### src/rtl/day4_scan_sched_if.sv
// Handshake bundle between the Day 4 sequencer and its surroundings
// (top-level start/done control, grid ROM, neighbour-count datapath).
interface day4_scan_sched_if #(
  parameter int ADDR_W = 15,
  parameter int ROW_W  = 8,
  parameter int COL_W  = 8,
  parameter int PASS_W = 8
) ();
  logic              start;
  logic              mode;
  logic              rd_ready;
  logic              pass_done_in;
  logic [31:0]       pass_removed;
  logic              rom_en;
  logic [ADDR_W-1:0] rom_addr;
  logic              cell_valid;
  logic [ROW_W-1:0]  cell_row;
  logic [COL_W-1:0]  cell_col;
  logic              pass_first;
  logic              pass_last;
  logic              busy;
  logic              done;
  logic [PASS_W-1:0] pass_count;
  logic              overflow;

  // Controller side: issues start/mode and feeds datapath status.
  modport master (
    output start, mode, rd_ready, pass_done_in, pass_removed,
    input  rom_en, rom_addr, cell_valid, cell_row, cell_col,
           pass_first, pass_last, busy, done, pass_count, overflow
  );

  // Sequencer side.
  modport slave (
    input  start, mode, rd_ready, pass_done_in, pass_removed,
    output rom_en, rom_addr, cell_valid, cell_row, cell_col,
           pass_first, pass_last, busy, done, pass_count, overflow
  );
endinterface

### src/rtl/day4_scan_sched.sv
// Day 4 grid sweep sequencer: walks the ROM row-major, tags each returned
// cell with its position and pass boundaries, and in Part 2 repeats sweeps
// until a pass removes nothing or the pass limit is reached.
//
// state  | meaning
// IDLE   | after reset, waiting for start
// SCAN   | issuing ROM reads, one per rd_ready cycle
// DRAIN  | all reads issued, waiting for the datapath to report the pass
// DECIDE | choose between another sweep and finishing
// DONE   | run complete, done held until the next start
module day4_scan_sched #(
  parameter int ROWS       = 140,
  parameter int COLS       = 140,
  parameter int ADDR_W     = 15,
  parameter int ROW_W      = 8,
  parameter int COL_W      = 8,
  parameter int PASS_W     = 8,
  parameter int MAX_PASSES = 255
) (
  input logic              clk,
  input logic              rst,
  day4_scan_sched_if.slave bus
);

  typedef enum logic [2:0] {IDLE, SCAN, DRAIN, DECIDE, DONE} state_t;

  localparam logic [ADDR_W-1:0] LAST_ADDR  = ADDR_W'(ROWS * COLS - 1);
  localparam logic [COL_W-1:0]  LAST_COL   = COL_W'(COLS - 1);
  localparam logic [PASS_W-1:0] PASS_LIMIT = PASS_W'(MAX_PASSES);
  localparam logic [PASS_W-1:0] PASS_SAT   = '1;

  state_t            state;
  logic              mode_q;
  logic [ROW_W-1:0]  row;
  logic [COL_W-1:0]  col;
  logic [ADDR_W-1:0] addr;
  logic [31:0]       removed_q;
  logic [PASS_W-1:0] pass_count;
  logic              overflow;
  logic              done;
  logic              cell_valid;
  logic [ROW_W-1:0]  cell_row;
  logic [COL_W-1:0]  cell_col;
  logic              pass_first;
  logic              pass_last;
  logic              rom_en;
  logic              busy;

  // Read strobe and busy decode straight from state so a stall or reset
  // takes effect in the same cycle.
  assign rom_en = (state == SCAN) && bus.rd_ready;
  assign busy   = (state == SCAN) || (state == DRAIN) || (state == DECIDE);

  // Sequencer FSM, address/row/col counters and the one-cycle cell tag
  // pipeline that lines up with the ROM read latency.
  always_ff @(posedge clk) begin
    if (rst) begin
      state      <= IDLE;
      mode_q     <= 1'b0;
      row        <= '0;
      col        <= '0;
      addr       <= '0;
      removed_q  <= '0;
      pass_count <= '0;
      overflow   <= 1'b0;
      done       <= 1'b0;
      cell_valid <= 1'b0;
      cell_row   <= '0;
      cell_col   <= '0;
      pass_first <= 1'b0;
      pass_last  <= 1'b0;
    end else begin
      cell_valid <= rom_en;
      pass_first <= rom_en && (row == '0) && (col == '0);
      pass_last  <= rom_en && (addr == LAST_ADDR);
      if (rom_en) begin
        cell_row <= row;
        cell_col <= col;
      end

      case (state)
        IDLE, DONE: begin
          if (bus.start) begin
            state      <= SCAN;
            mode_q     <= bus.mode;
            pass_count <= '0;
            overflow   <= 1'b0;
            done       <= 1'b0;
            row        <= '0;
            col        <= '0;
            addr       <= '0;
          end
        end
        SCAN: begin
          if (rom_en) begin
            // The last address is left in place; DECIDE clears it.
            if (addr == LAST_ADDR) begin
              state <= DRAIN;
            end else begin
              addr <= addr + 1'b1;
              if (col == LAST_COL) begin
                col <= '0;
                row <= row + 1'b1;
              end else begin
                col <= col + 1'b1;
              end
            end
          end
        end
        DRAIN: begin
          if (bus.pass_done_in) begin
            if (pass_count != PASS_SAT) pass_count <= pass_count + 1'b1;
            removed_q <= bus.pass_removed;
            state     <= DECIDE;
          end
        end
        DECIDE: begin
          if (!mode_q || (removed_q == 32'd0)) begin
            state <= DONE;
            done  <= 1'b1;
          end else if ((pass_count >= PASS_LIMIT) || (pass_count == PASS_SAT)) begin
            // A saturated counter also stops the run so it cannot spin forever.
            state    <= DONE;
            done     <= 1'b1;
            overflow <= 1'b1;
          end else begin
            state <= SCAN;
            row   <= '0;
            col   <= '0;
            addr  <= '0;
          end
        end
        default: state <= IDLE;
      endcase
    end
  end

  assign bus.rom_en     = rom_en;
  assign bus.rom_addr   = addr;
  assign bus.cell_valid = cell_valid;
  assign bus.cell_row   = cell_row;
  assign bus.cell_col   = cell_col;
  assign bus.pass_first = pass_first;
  assign bus.pass_last  = pass_last;
  assign bus.busy       = busy;
  assign bus.done       = done;
  assign bus.pass_count = pass_count;
  assign bus.overflow   = overflow;

endmodule

### src/flat_wrapper.sv
// flat-port wrapper written by rule: the top's interface ports become plain ports
module day4_scan_sched_flat 
#(
  parameter int ROWS       = 140,
  parameter int COLS       = 140,
  parameter int ADDR_W     = 15,
  parameter int ROW_W      = 8,
  parameter int COL_W      = 8,
  parameter int PASS_W     = 8,
  parameter int MAX_PASSES = 255
)
  (clk, rst, bus_start, bus_mode, bus_rd_ready, bus_pass_done_in, bus_pass_removed, bus_rom_en, bus_rom_addr, bus_cell_valid, bus_cell_row, bus_cell_col, bus_pass_first, bus_pass_last, bus_busy, bus_done, bus_pass_count, bus_overflow);
  day4_scan_sched_if #(.ADDR_W(ADDR_W), .ROW_W(ROW_W), .COL_W(COL_W), .PASS_W(PASS_W)) bus_i ();
  input logic clk;
  input logic rst;
  input wire logic [$bits(bus_i.start)-1:0] bus_start;
  input wire logic [$bits(bus_i.mode)-1:0] bus_mode;
  input wire logic [$bits(bus_i.rd_ready)-1:0] bus_rd_ready;
  input wire logic [$bits(bus_i.pass_done_in)-1:0] bus_pass_done_in;
  input wire logic [$bits(bus_i.pass_removed)-1:0] bus_pass_removed;
  output wire logic [$bits(bus_i.rom_en)-1:0] bus_rom_en;
  output wire logic [$bits(bus_i.rom_addr)-1:0] bus_rom_addr;
  output wire logic [$bits(bus_i.cell_valid)-1:0] bus_cell_valid;
  output wire logic [$bits(bus_i.cell_row)-1:0] bus_cell_row;
  output wire logic [$bits(bus_i.cell_col)-1:0] bus_cell_col;
  output wire logic [$bits(bus_i.pass_first)-1:0] bus_pass_first;
  output wire logic [$bits(bus_i.pass_last)-1:0] bus_pass_last;
  output wire logic [$bits(bus_i.busy)-1:0] bus_busy;
  output wire logic [$bits(bus_i.done)-1:0] bus_done;
  output wire logic [$bits(bus_i.pass_count)-1:0] bus_pass_count;
  output wire logic [$bits(bus_i.overflow)-1:0] bus_overflow;
  assign bus_i.start = bus_start;
  assign bus_i.mode = bus_mode;
  assign bus_i.rd_ready = bus_rd_ready;
  assign bus_i.pass_done_in = bus_pass_done_in;
  assign bus_i.pass_removed = bus_pass_removed;
  assign bus_rom_en = bus_i.rom_en;
  assign bus_rom_addr = bus_i.rom_addr;
  assign bus_cell_valid = bus_i.cell_valid;
  assign bus_cell_row = bus_i.cell_row;
  assign bus_cell_col = bus_i.cell_col;
  assign bus_pass_first = bus_i.pass_first;
  assign bus_pass_last = bus_i.pass_last;
  assign bus_busy = bus_i.busy;
  assign bus_done = bus_i.done;
  assign bus_pass_count = bus_i.pass_count;
  assign bus_overflow = bus_i.overflow;
  day4_scan_sched #(.ROWS(ROWS), .COLS(COLS), .ADDR_W(ADDR_W), .ROW_W(ROW_W), .COL_W(COL_W), .PASS_W(PASS_W), .MAX_PASSES(MAX_PASSES)) u_core (.clk(clk), .rst(rst), .bus(bus_i));
endmodule
### config.mk
export PLATFORM = asap7
export DESIGN_NAME = day4_scan_sched_flat
export DESIGN_NICKNAME = d
export VERILOG_FILES = /design/src/rtl/day4_scan_sched_if.sv /design/src/rtl/day4_scan_sched.sv /design/src/flat_wrapper.sv
export SDC_FILE = /design/constraint.sdc
export NUM_CORES = 1
export LEC_CHECK = 0
export ABC_AREA = 1
export BUFFER_PORTS_ARGS = -buffer_cell BUFx2_ASAP7_75t_R
export CAP_MARGIN = 5
export CORE_MARGIN = 1
export CORE_UTILIZATION = 40
export CORNER = BC
export CTS_CLUSTER_DIAMETER = 30
export DETAILED_ROUTE_END_ITERATION = 10
export PLACE_DENSITY = 0.6
export SYNTH_ARGS = -nofsm -noshare
export SYNTH_HDL_FRONTEND = slang
export SYNTH_SLANG_ARGS = --single-unit
### constraint.sdc
# times in ps, capacitances in fF
create_clock -name clk -period 260 [get_ports clk]
set_input_delay 26 -clock clk [delete_from_list [all_inputs] [get_ports clk]]
set_output_delay 26 -clock clk [all_outputs]
set_load 0.5 [all_outputs]
==> results of run 1 <==
[layout make-up]
cell class,instances,share of cell area
multi-input cells,403,0.472
flip-flops and latches,96,0.311
repair buffers,130,0.110
inverters,82,0.0417
well taps,102,0.0331
clock buffers,13,0.0261
clock inverters,3,0.00649
[where the power goes]
| group | total (mW) | internal (mW) | switching (mW) |
|---|---|---|---|
| clock | 0.476 | 0.257 | 0.218 |
| sequential | 0.683 | 0.643 | 0.0393 |
| combinational | 0.545 | 0.223 | 0.322 |
| total | 1.70 | 1.12 | 0.579 |
[state kept, by name, indices dropped and copies added (netlist names)]
name                   flops
u_core.bus.cell_row        8
u_core.bus.cell_valid      1
u_core.row                 8
u_core.bus.pass_count      8
u_core.col                 8
u_core.removed_q          32
u_core.bus.done            1
u_core.mode_q              1
u_core.bus.rom_addr       15
u_core.bus.overflow        1
u_core.state               3
u_core.bus.cell_col        8
u_core.bus.pass_last       1
u_core.bus.pass_first      1
[cells in the final DEF, fill, tap and decap left out, types with 5 or more instances in the layout]
cell type  synthesis  layout
OR4x1              7       7
NAND2x2            8       8
NAND3x1           13      13
NOR2x1            60      60
AND3x1            15      15
OA211x2           32      32
XOR2x2            12      12
OA21x2            54      54
AND2x2            13      13
INVx1             74      74
AOI21x1           40      40
NOR2x2             8       8
BUFx2             16     120
AO21x1            15      15
BUFx3              4       6
DFFHQNx1          96      96
NAND2x1           93      93
OAI21x1           15      15
BUFx4              0       9
INVx2              5       5
[tightest hold or removal path: cells and delay by family]
kind,cells,cell delay (ps)
buffers and inverters,2,26
and+or+nand+nor,1,14
[cell families after synthesis]
kind of cell / Yosys count / synth area share
AOI/OAI and AO/OA: 159 / 0.226
xor gates and xnor gates: 14 / 0.0293
buffers and inverters: 111 / 0.0865
DFF: 96 / 0.363
and+or+nand+nor: 230 / 0.295
[worst max-delay path by stage]
stage                                      start                       to  slack, ps  depth (start not counted)
after floorplan           u_core.bus.rom_addr[1]  u_core.bus.rom_addr[14]         56                          9
after global placement           u_core.state[2]   u_core.bus.cell_row[4]         47                          5
after detailed placement  u_core.bus.rom_addr[1]  u_core.bus.rom_addr[11]         45                          8
after CTS                        u_core.state[2]               bus_rom_en         36                          4
after global routing             u_core.state[2]               bus_rom_en         29                          4
final                            u_core.state[2]               bus_rom_en         40                          4
[per-stage QoR]
step	hold slack, ps	instance area [um^2]	total power [mW]
final	3.74	89.9	1.70
after global routing	1.24	89.9	1.76
after CTS	0.274	89.9	1.71
after detailed placement	36.7	84.3	1.24
after global placement	36.1	84.3	1.24
after floorplan	27.2	77.0	1.20
[routing by layer]
layer	up-vias	wire, um
M5	0	62
M3	209	710
M2	2835	603
M4	63	100
M7	-	0
M1	2198	-
M6	0	0
[repair_timing]
item / in CTS / in global routing
endpoints found under the hold margin: 42 / 0
setup endpoints to repair: 0 / 0
hold buffers: 37 / 0
==> impl_metrics.csv, run 1 <==
group,metric,value,unit
timing,post-route-min-period,220,ps
cells_and_area,fin_nets,760,
place,preCtsSetupSlack,44.9,ps
yosys,ys_warn_count,1,
status,outcome,"completed",
detailed_routing,vias_per_cell,6.40,
yosys,synth.avg_cell_area,0.126,um^2
timing,setup_ws,40.0,ps
floorplan,start_util,0.405,
detailed_routing,route.detailed.drc,0,
yosys,synth-main-ff-cell,"DFFHQNx1",
yosys,ys_seq_area_frac,0.363,
floorplan,die_x,15.9,um
global_routing,overflow,0,
critical_path,cp-end-kind,"primary output",
global_routing,grt_max_degree,32,
yosys,synth_area_leaders,"DFFHQNx1, NAND2x1, OA21x2, NOR2x1, AOI21x1",
timing,timing.fmax,4550,MHz
detailed_routing,wl_per_cell,1.78,um
timing,tightest_slew,90.5,ps
global_routing,grt_pass1_vias,5242,
critical_path,crit_fanout,10,
timing,hold_viol,0,
clock_tree,clockBufferDepth,2,
global_routing,grt_util_m3,0.148,
place,io_buffers,83,
yosys,synth_most_common_cell,"DFFHQNx1",
critical_path,slowest_delay,47,ps
min_path,worstHoldEndpoint,"u_core.bus.cell_valid",
detailed_routing,drt_first_pass_iters,2,
critical_path,r2r_end,"u_core.row[3]",
critical_path,rr_worst_depth,9,
min_path,whs_path_depth,3,
critical_path,reg2reg_from,"u_core.bus.pass_count[0]",
power_and_ir_drop,p_leak,56.7,nW
critical_path,critPathSlowestCell,"DFFHQNx1",
place,place_inst,776,
yosys,synth-seq-cells,96,
clock_tree,numCtsBuffers,9,
detailed_routing,ant_nets,0,
floorplan,die_y,15.9,um
timing,rsz0062_at_grt,"false",
clock_tree,clock_sinks,96,
cells_and_area,multi_input_area,42.4,um^2
global_routing,busiest_layer,"M2",
global_routing,grt_pass1_wl,2410,um
timing,tns,0,ps
critical_path,required,234,ps
floorplan,ios,84,
power_and_ir_drop,p_per_area,18900,nW/um^2
global_routing,use_m2,0.168,
floorplan,die_area,252,um^2
critical_path,rrSetupSlack,40,ps
timing,final-setup-viol-count,0,
critical_path,crit_buf_inv,2,
detailed_routing,wl,1480,um
clock_tree,clk_pin_slew,22,ps
timing,slew_headroom,0.717,
clock_tree,clockRootBuffer,"BUFx4",
cells_and_area,diodes,0,
floorplan,num_rows,51,
place,gp_congestion,0.540,
cells_and_area,final_cells,829,
clock_tree,cts_resized,0,
timing,min_period_over_period,0.846,
critical_path,crit_chain,"INVx2 > NOR2x1 > AND3x1 > BUFx2",
critical_path,worstSetupStartpointType,"flip-flop",
job,maxCapViolations,0,
detailed_routing,routed-via-count,5305,
timing,maxSlewViolCount,0,
global_routing,use_m4,0.0198,
global_routing,grt_util_all_layers,0.0744,
cells_and_area,seq_area,28.0,um^2
yosys,synth_cell_types,35,
yosys,async_flop_share,0,
detailed_routing,drt_iter0_drc,100,
cells_and_area,layout-drive-gt1-share,0.398,
yosys,synth_nets,648,
clock_tree,cts_max_level,3,
cells_and_area,utilization,0.472,
yosys,synth_common_cells,"DFFHQNx1, NAND2x1, INVx1",
clock_tree,clkLatencyLatePin,51,ps
cells_and_area,num-fill-cells,964,
floorplan,placeableCoreArea,190,um^2
critical_path,critPathTopFamily,"simple AND/OR/NAND/NOR gates",
clock_tree,cts_setup_buffers,0,
critical_path,cp.arrival,194,ps
yosys,yosysTopAreaCell,"DFFHQNx1",
power_and_ir_drop,vdd_ir_drop_max,0.00506,V
cells_and_area,area_delta_synth_final,16.7,%
min_path,hp-class,"primary input to flip-flop",
yosys,netlist_instances,610,
yosys,syn_area,77.0,um^2
clock_tree,cts_tree,"done",
place,dp_hpwl,1090,um
critical_path,crit_type,"flip-flop to primary output",
min_path,min_from,"bus_rd_ready",
timing,finalClockSkew,4.24,ps
yosys,synth_top_area_share,0.363,
Power figures use the tool's default switching activity.
==> run 2, diff against run 1 <==
Settings changed: ABC_AREA 1 to 0, PLACE_DENSITY 0.6 to 0.62.
Clock period 260 ps to 180 ps, I/O delays scaled along.
==> run 2 against run 1 <==
Net effect: the flow now finishes with violations (setup timing); synthesized cell count decreased by 11%; register-to-register slack lost 75 ps; clock-buffer cell count stayed put; critical path depth grew 3; sequential cell count stayed put; total power is 50% higher; via count is 19% higher; global-route usage up 1.9 points; area after synthesis decreased by 11%; critical path type is now flip-flop to flip-flop; largest cell class unchanged; largest power group is now combinational logic.
==> impl_metrics.csv, run 2 <==
group,metric,value,unit
clock_tree,clk_pin_slew,22,ps
clock_tree,numCtsBuffers,9,
critical_path,crit_cells,7,
yosys,synth-seq-cells,96,
min_path,hp-class,"primary input to flip-flop",
timing,tns,-1778,ps
detailed_routing,ant_nets,0,
critical_path,cp.arrival,256,ps
detailed_routing,vias_per_cell,6.77,
clock_tree,clkLatencyLatePin,50,ps
timing,hold_viol,0,
floorplan,die_x,15.1,um
detailed_routing,wl,1720,um
status,outcome,"complete, but fails checks",
place,gp_congestion,0.570,
critical_path,critPathSlowestCell,"DFFHQNx1",
power_and_ir_drop,power,2.55,mW
floorplan,die_area,227,um^2
timing,whs,6.70,ps
floorplan,die_y,15.1,um
power_and_ir_drop,p_leak,78.0,nW
timing,finalClockSkew,3.44,ps
timing,tightest_slew,52.6,ps
critical_path,required,221,ps
cells_and_area,final_cell_mix,"BUFx2, BUFx3, DFFHQNx1, INVx1, OA211x2",
global_routing,overflow,0,
status,failed_checks,"setup timing",
yosys,synth-main-ff-cell,"DFFHQNx1",
critical_path,crit_fanout,8,
floorplan,ios,84,
clock_tree,cts_max_level,3,
yosys,synth_common_cells,"DFFHQNx1, INVx1, OA211x2",
yosys,synth_cell_types,33,
detailed_routing,wl_per_cell,1.84,um
place,preCtsSetupSlack,-44.2,ps
critical_path,worstSetupStartpointType,"flip-flop",
floorplan,start_util,0.405,
critical_path,crit_buf_inv,1,
place,dp_hpwl,1170,um
critical_path,critPathTopFamily,"compound AO/OA/AOI/OAI gates",
critical_path,crit_type,"flip-flop to flip-flop",
place,io_buffers,83,
job,maxCapViolations,0,
detailed_routing,route.detailed.drc,0,
timing,slew_headroom,0.836,
clock_tree,clock_sinks,96,
timing,setup_ws,-34.9,ps
cells_and_area,layout_commonest_cell,"BUFx2",
timing,min_period_over_period,1.19,
floorplan,placeableCoreArea,169,um^2
yosys,synth_most_common_cell,"DFFHQNx1",
yosys,ys_warn_count,1,
yosys,ys_seq_area_frac,0.410,
timing,post-route-min-period,215,ps
cells_and_area,final_cells,935,
detailed_routing,drt_first_pass_iters,4,
detailed_routing,routed-via-count,6330,
clock_tree,cts_tree,"done",
timing,timing.fmax,4650,MHz
detailed_routing,drt_iter0_drc,173,
cells_and_area,area_delta_synth_final,46.1,%
yosys,synth_nets,581,
yosys,async_flop_share,0,
min_path,whs_path_depth,3,
yosys,synth_area_leaders,"DFFHQNx1, OA211x2, INVx1, NAND2x1, OA21x2",
global_routing,grt_util_all_layers,0.0934,
cells_and_area,diodes,0,
cells_and_area,num-fill-cells,855,
yosys,synth.avg_cell_area,0.126,um^2
power_and_ir_drop,vdd_ir_drop_max,0.00693,V
global_routing,grt_pass1_vias,6006,
critical_path,cp-end-kind,"flip-flop",
cells_and_area,top_register,"u_core.removed_q",
cells_and_area,fin_nets,872,
global_routing,grt_max_degree,34,
yosys,syn_area,68.3,um^2
floorplan,num_rows,48,
cells_and_area,layout-drive-gt1-share,0.564,
yosys,synth_top_area_share,0.410,
critical_path,crit_chain,"OR4x2 > OR3x1 > OA31x2 > OAI21x1 > BUFx6f > AO211x2 > OA211x2",
clock_tree,clockRootBuffer,"BUFx4",
place,place_inst,813,
cells_and_area,largest_reg_flops,32,
timing,maxSlewViolCount,0,
power_and_ir_drop,p_per_area,25600,nW/um^2
clock_tree,clockBufferDepth,2,
critical_path,slowest_delay,41,ps
global_routing,grt_pass1_wl,2770,um
yosys,netlist_instances,543,
timing,final-setup-viol-count,84,
timing,rsz0062_at_grt,"true",
critical_path,rr_worst_depth,7,
yosys,yosysTopAreaCell,"DFFHQNx1",
## run 2: cell types whose count changed in the layout (fill, tap and decap cells not counted), moves of 11 or more
cell and change:
OA21x2 -27, AND4x1 +12, BUFx6f +31, AO32x1 +14, OR2x2 +11, NAND3x1 -13, AOI21x1 -38, BUFx2 +26
NOR2x1 -45, NAND2x1 -63, XOR2x2 -12, OR3x1 +25, BUFx3 +122, OA211x2 +22
## run 2: final timing paths
| check | from | endpoint | slack (ps) |
|---|---|---|---|
| worst min-delay path | bus_mode | u_core.mode_q | 7 |
| worst max register to register | u_core.bus.rom_addr[0] | u_core.col[4] | -35 |
| worst max-delay path | u_core.bus.rom_addr[0] | u_core.col[4] | -35 |
| worst min register to register | u_core.bus.overflow | u_core.bus.overflow | 37 |
## run 2: area by class of cell
type	instances	area, um^2	share of cell area
clock inverters	3	0.554	0.00555
flip-flops and latches	96	28.0	0.281
repair buffers	314	28.3	0.283
clock buffers	13	1.62	0.0162
inverters	80	3.59	0.0359
multi-input cells	333	35.0	0.350
well taps	96	2.80	0.0280
## run 2: kinds of logic (layout without fill, tap and decap cells)
| logic type | Yosys count | in the layout | synth area share |
|---|---|---|---|
| and+or+nand+nor | 189 | 189 | 0.259 |
| xor gates and xnor gates | 2 | 2 | 0.00469 |
| buffers and inverters | 114 | 410 | 0.0892 |
| DFF | 96 | 96 | 0.410 |
| AOI/OAI and AO/OA | 142 | 142 | 0.238 |
## run 2: what timing repair did
action / CTS / global route
setup endpoints to repair: 91 / 95
setup buffers: 18 / 15
pin swaps: 45 / 49
hold endpoints to repair: 34 / 0
resized for setup: 39 / 30
hold buffers: 65 / 0
gates cloned: 10 / 1
## run 2: layer usage
metal | vias up | routed length, um | track usage
M1 | 2506 | - | -
M2 | 3397 | 692 | 0.219
M3 | 364 | 810 | 0.182
M4 | 63 | 154 | 0.0224
M6 | 0 | 0 | 0
M5 | 0 | 66 | 0.0322
M7 | - | 0 | 0
## run 2: stage by stage
stage,util,area [um^2]
after global placement,0.513,86.6
after detailed placement,0.513,86.6
after global routing,0.592,99.8
final,0.592,99.8
after floorplan,-,69.1
after CTS,0.578,97.5
## run 2: worst reg2reg max path, stage by stage (launching register included)
cell	delay, ps
DFFHQNx1	41
OR4x2	39
OR3x1	26
OA31x2	26
OAI21x1	22
BUFx6f	20
AO211x2	17
OA211x2	18
## run 2: power by group
group          switching [mW]  total (mW)  internal, mW  leakage (nW)
Combinational           0.437        1.07         0.628          60.6
Clock                   0.298       0.536         0.238          1.61
Sequential             0.0336       0.951         0.917          15.9
==> run 3, diff against run 2 <==
Settings changed: MAX_ROUTING_LAYER from default to M5.
==> run 3 against run 2 <==
Net effect: the flow still finishes with violations (setup timing); worst setup slack got worse by 9.8 ps; non-clock buffer count up 4; total power increased by 0.78%; sequential power is essentially flat; global-route usage grew 3.1 points; sequential cell count is the same; register-to-register slack got worse by 9.8 ps; hold slack improved by 0.10 ps; combinational power hardly changed; largest cell class unchanged.
==> impl_metrics.csv, run 3 (synthesized netlist as in run 2, its figures left out) <==
group,metric,value,unit
cells_and_area,num-fill-cells,890,
status,failed_checks,"setup timing",
clock_tree,clkLatencyLatePin,51,ps
place,placed_cell_area,86.6,um^2
clock_tree,clock_sinks,96,
detailed_routing,wl_per_cell,1.88,um
cells_and_area,fin_nets,876,
timing,finalClockSkew,3.95,ps
floorplan,ios,84,
floorplan,die_x,15.1,um
global_routing,grt_max_degree,34,
clock_tree,clockRootBuffer,"BUFx4",
critical_path,cp.arrival,262,ps
detailed_routing,ant_nets,0,
detailed_routing,drt_first_pass_iters,4,
clock_tree,cts_tree,"done",
timing,timing.fmax,4450,MHz
place,io_buffers,83,
critical_path,crit_type,"flip-flop to flip-flop",
detailed_routing,route.detailed.drc,0,
place,gp_congestion,0.624,
cells_and_area,multi_input_area,35.7,um^2
power_and_ir_drop,power,2.57,mW
status,outcome,"complete, but fails checks",
floorplan,placeableCoreArea,169,um^2
power_and_ir_drop,vdd_ir_drop_max,0.00753,V
floorplan,die_y,15.1,um
timing,setup_ws,-44.7,ps
timing,final-setup-viol-count,77,
cells_and_area,largest_reg_flops,32,
critical_path,worstSetupStartpointType,"flip-flop",
cells_and_area,top_register,"u_core.removed_q",
critical_path,required,217,ps
power_and_ir_drop,p_per_area,25500,nW/um^2
floorplan,die_area,227,um^2
min_path,min_from,"bus_mode",
global_routing,grt_util_all_layers,0.125,
cells_and_area,diodes,0,
cells_and_area,final_cell_mix,"BUFx2, BUFx3, DFFHQNx1, INVx1, OA211x2",
critical_path,reg2reg_from,"u_core.bus.pass_count[4]",
place,dp_hpwl,1170,um
cells_and_area,seq_area,28.0,um^2
place,preCtsSetupSlack,-44.5,ps
floorplan,num_rows,48,
timing,maxSlewViolCount,0,
cells_and_area,final_area,101,um^2
clock_tree,clockBufferDepth,2,
critical_path,crit_fanout,7,
global_routing,grt_pass1_wl,2850,um
timing,post-route-min-period,225,ps
detailed_routing,vias_per_cell,6.73,
cells_and_area,layout_commonest_cell,"BUFx2",
timing,min_period_over_period,1.25,
cells_and_area,area_delta_synth_final,47.5,%
timing,slew_headroom,0.837,
clock_tree,cts_max_level,3,
timing,rsz0062_at_grt,"true",
min_path,hp-class,"primary input to flip-flop",
detailed_routing,routed-via-count,6316,
clock_tree,numCtsBuffers,9,
detailed_routing,wl,1770,um
clock_tree,clk_pin_slew,23,ps
detailed_routing,drt_iter0_drc,157,
global_routing,grt_pass1_vias,6077,
timing,tightest_slew,52.1,ps
power_and_ir_drop,p_leak,78.9,nW
critical_path,startpoint,"u_core.bus.pass_count[4]",
cells_and_area,layout-drive-gt1-share,0.579,
job,maxCapViolations,0,
critical_path,cp-end-kind,"flip-flop",
timing,hold_viol,0,
floorplan,start_util,0.405,
global_routing,overflow,0,
-- run 3: path summary, 6_finish.rpt --
path                          to  slack, ps  cells past startpoint
max                u_core.col[5]        -45                      8
min                u_core.mode_q          7                      3
max reg2reg        u_core.col[5]        -45                      8
min reg2reg  u_core.bus.overflow         37                      1
-- run 3: cell type report --
type	count	area share
clock inverter	4	0.00622
tap	96	0.0278
sequential	96	0.278
timing repair buffer	318	0.283
clock buffer	12	0.0149
multi-input combinational	333	0.354
inverter	80	0.0356
-- run 3: timing repair --
action,in CTS,in global routing
hold buffers,65,0
setup buffers,18,18
hold endpoints to repair,34,0
gates resized for setup,55,23
endpoints found under the setup margin,91,92
cloned,10,1
pin swaps,25,32
-- run 3: where the power goes --
group / total [mW] / switching [mW] / internal (mW)
logic: 1.09 / 0.451 / 0.641
registers: 0.952 / 0.0343 / 0.917
clock network: 0.529 / 0.302 / 0.227
total: 2.57 / 0.787 / 1.79
-- run 3: through the flow --
stage          hold WS [ps]  setup TNS, ps  cells  utilization
6_report               6.81          -2143    939        0.597
3_3_place_gp           36.2          -1936    813        0.513
5_1_grt                4.04          -2528    939        0.597
4_1_cts                4.78          -2025    921        0.583
3_5_place_dp           36.5          -2062    813        0.513
2_1_floorplan          29.1          -1355    543            -
-- run 3: routing by layer --
layer / routed length [um] / GRT usage / up-vias
M7: 0 / - / -
M6: 0 / - / 0
M5: 51 / 0.0281 / 0
M4: 147 / 0.0207 / 66
M3: 882 / 0.194 / 352
M2: 688 / 0.222 / 3384
M1: - / - / 2514
-- run 3: worst max-delay path: stages (launching register included) --
cell,delay (ps)
DFFHQNx1,42
OR4x1,30
OR5x1,39
NAND2x1,18
OA21x2,29
BUFx6f,19
BUFx6f,13
AOI211x1,7
AOI211x1,12
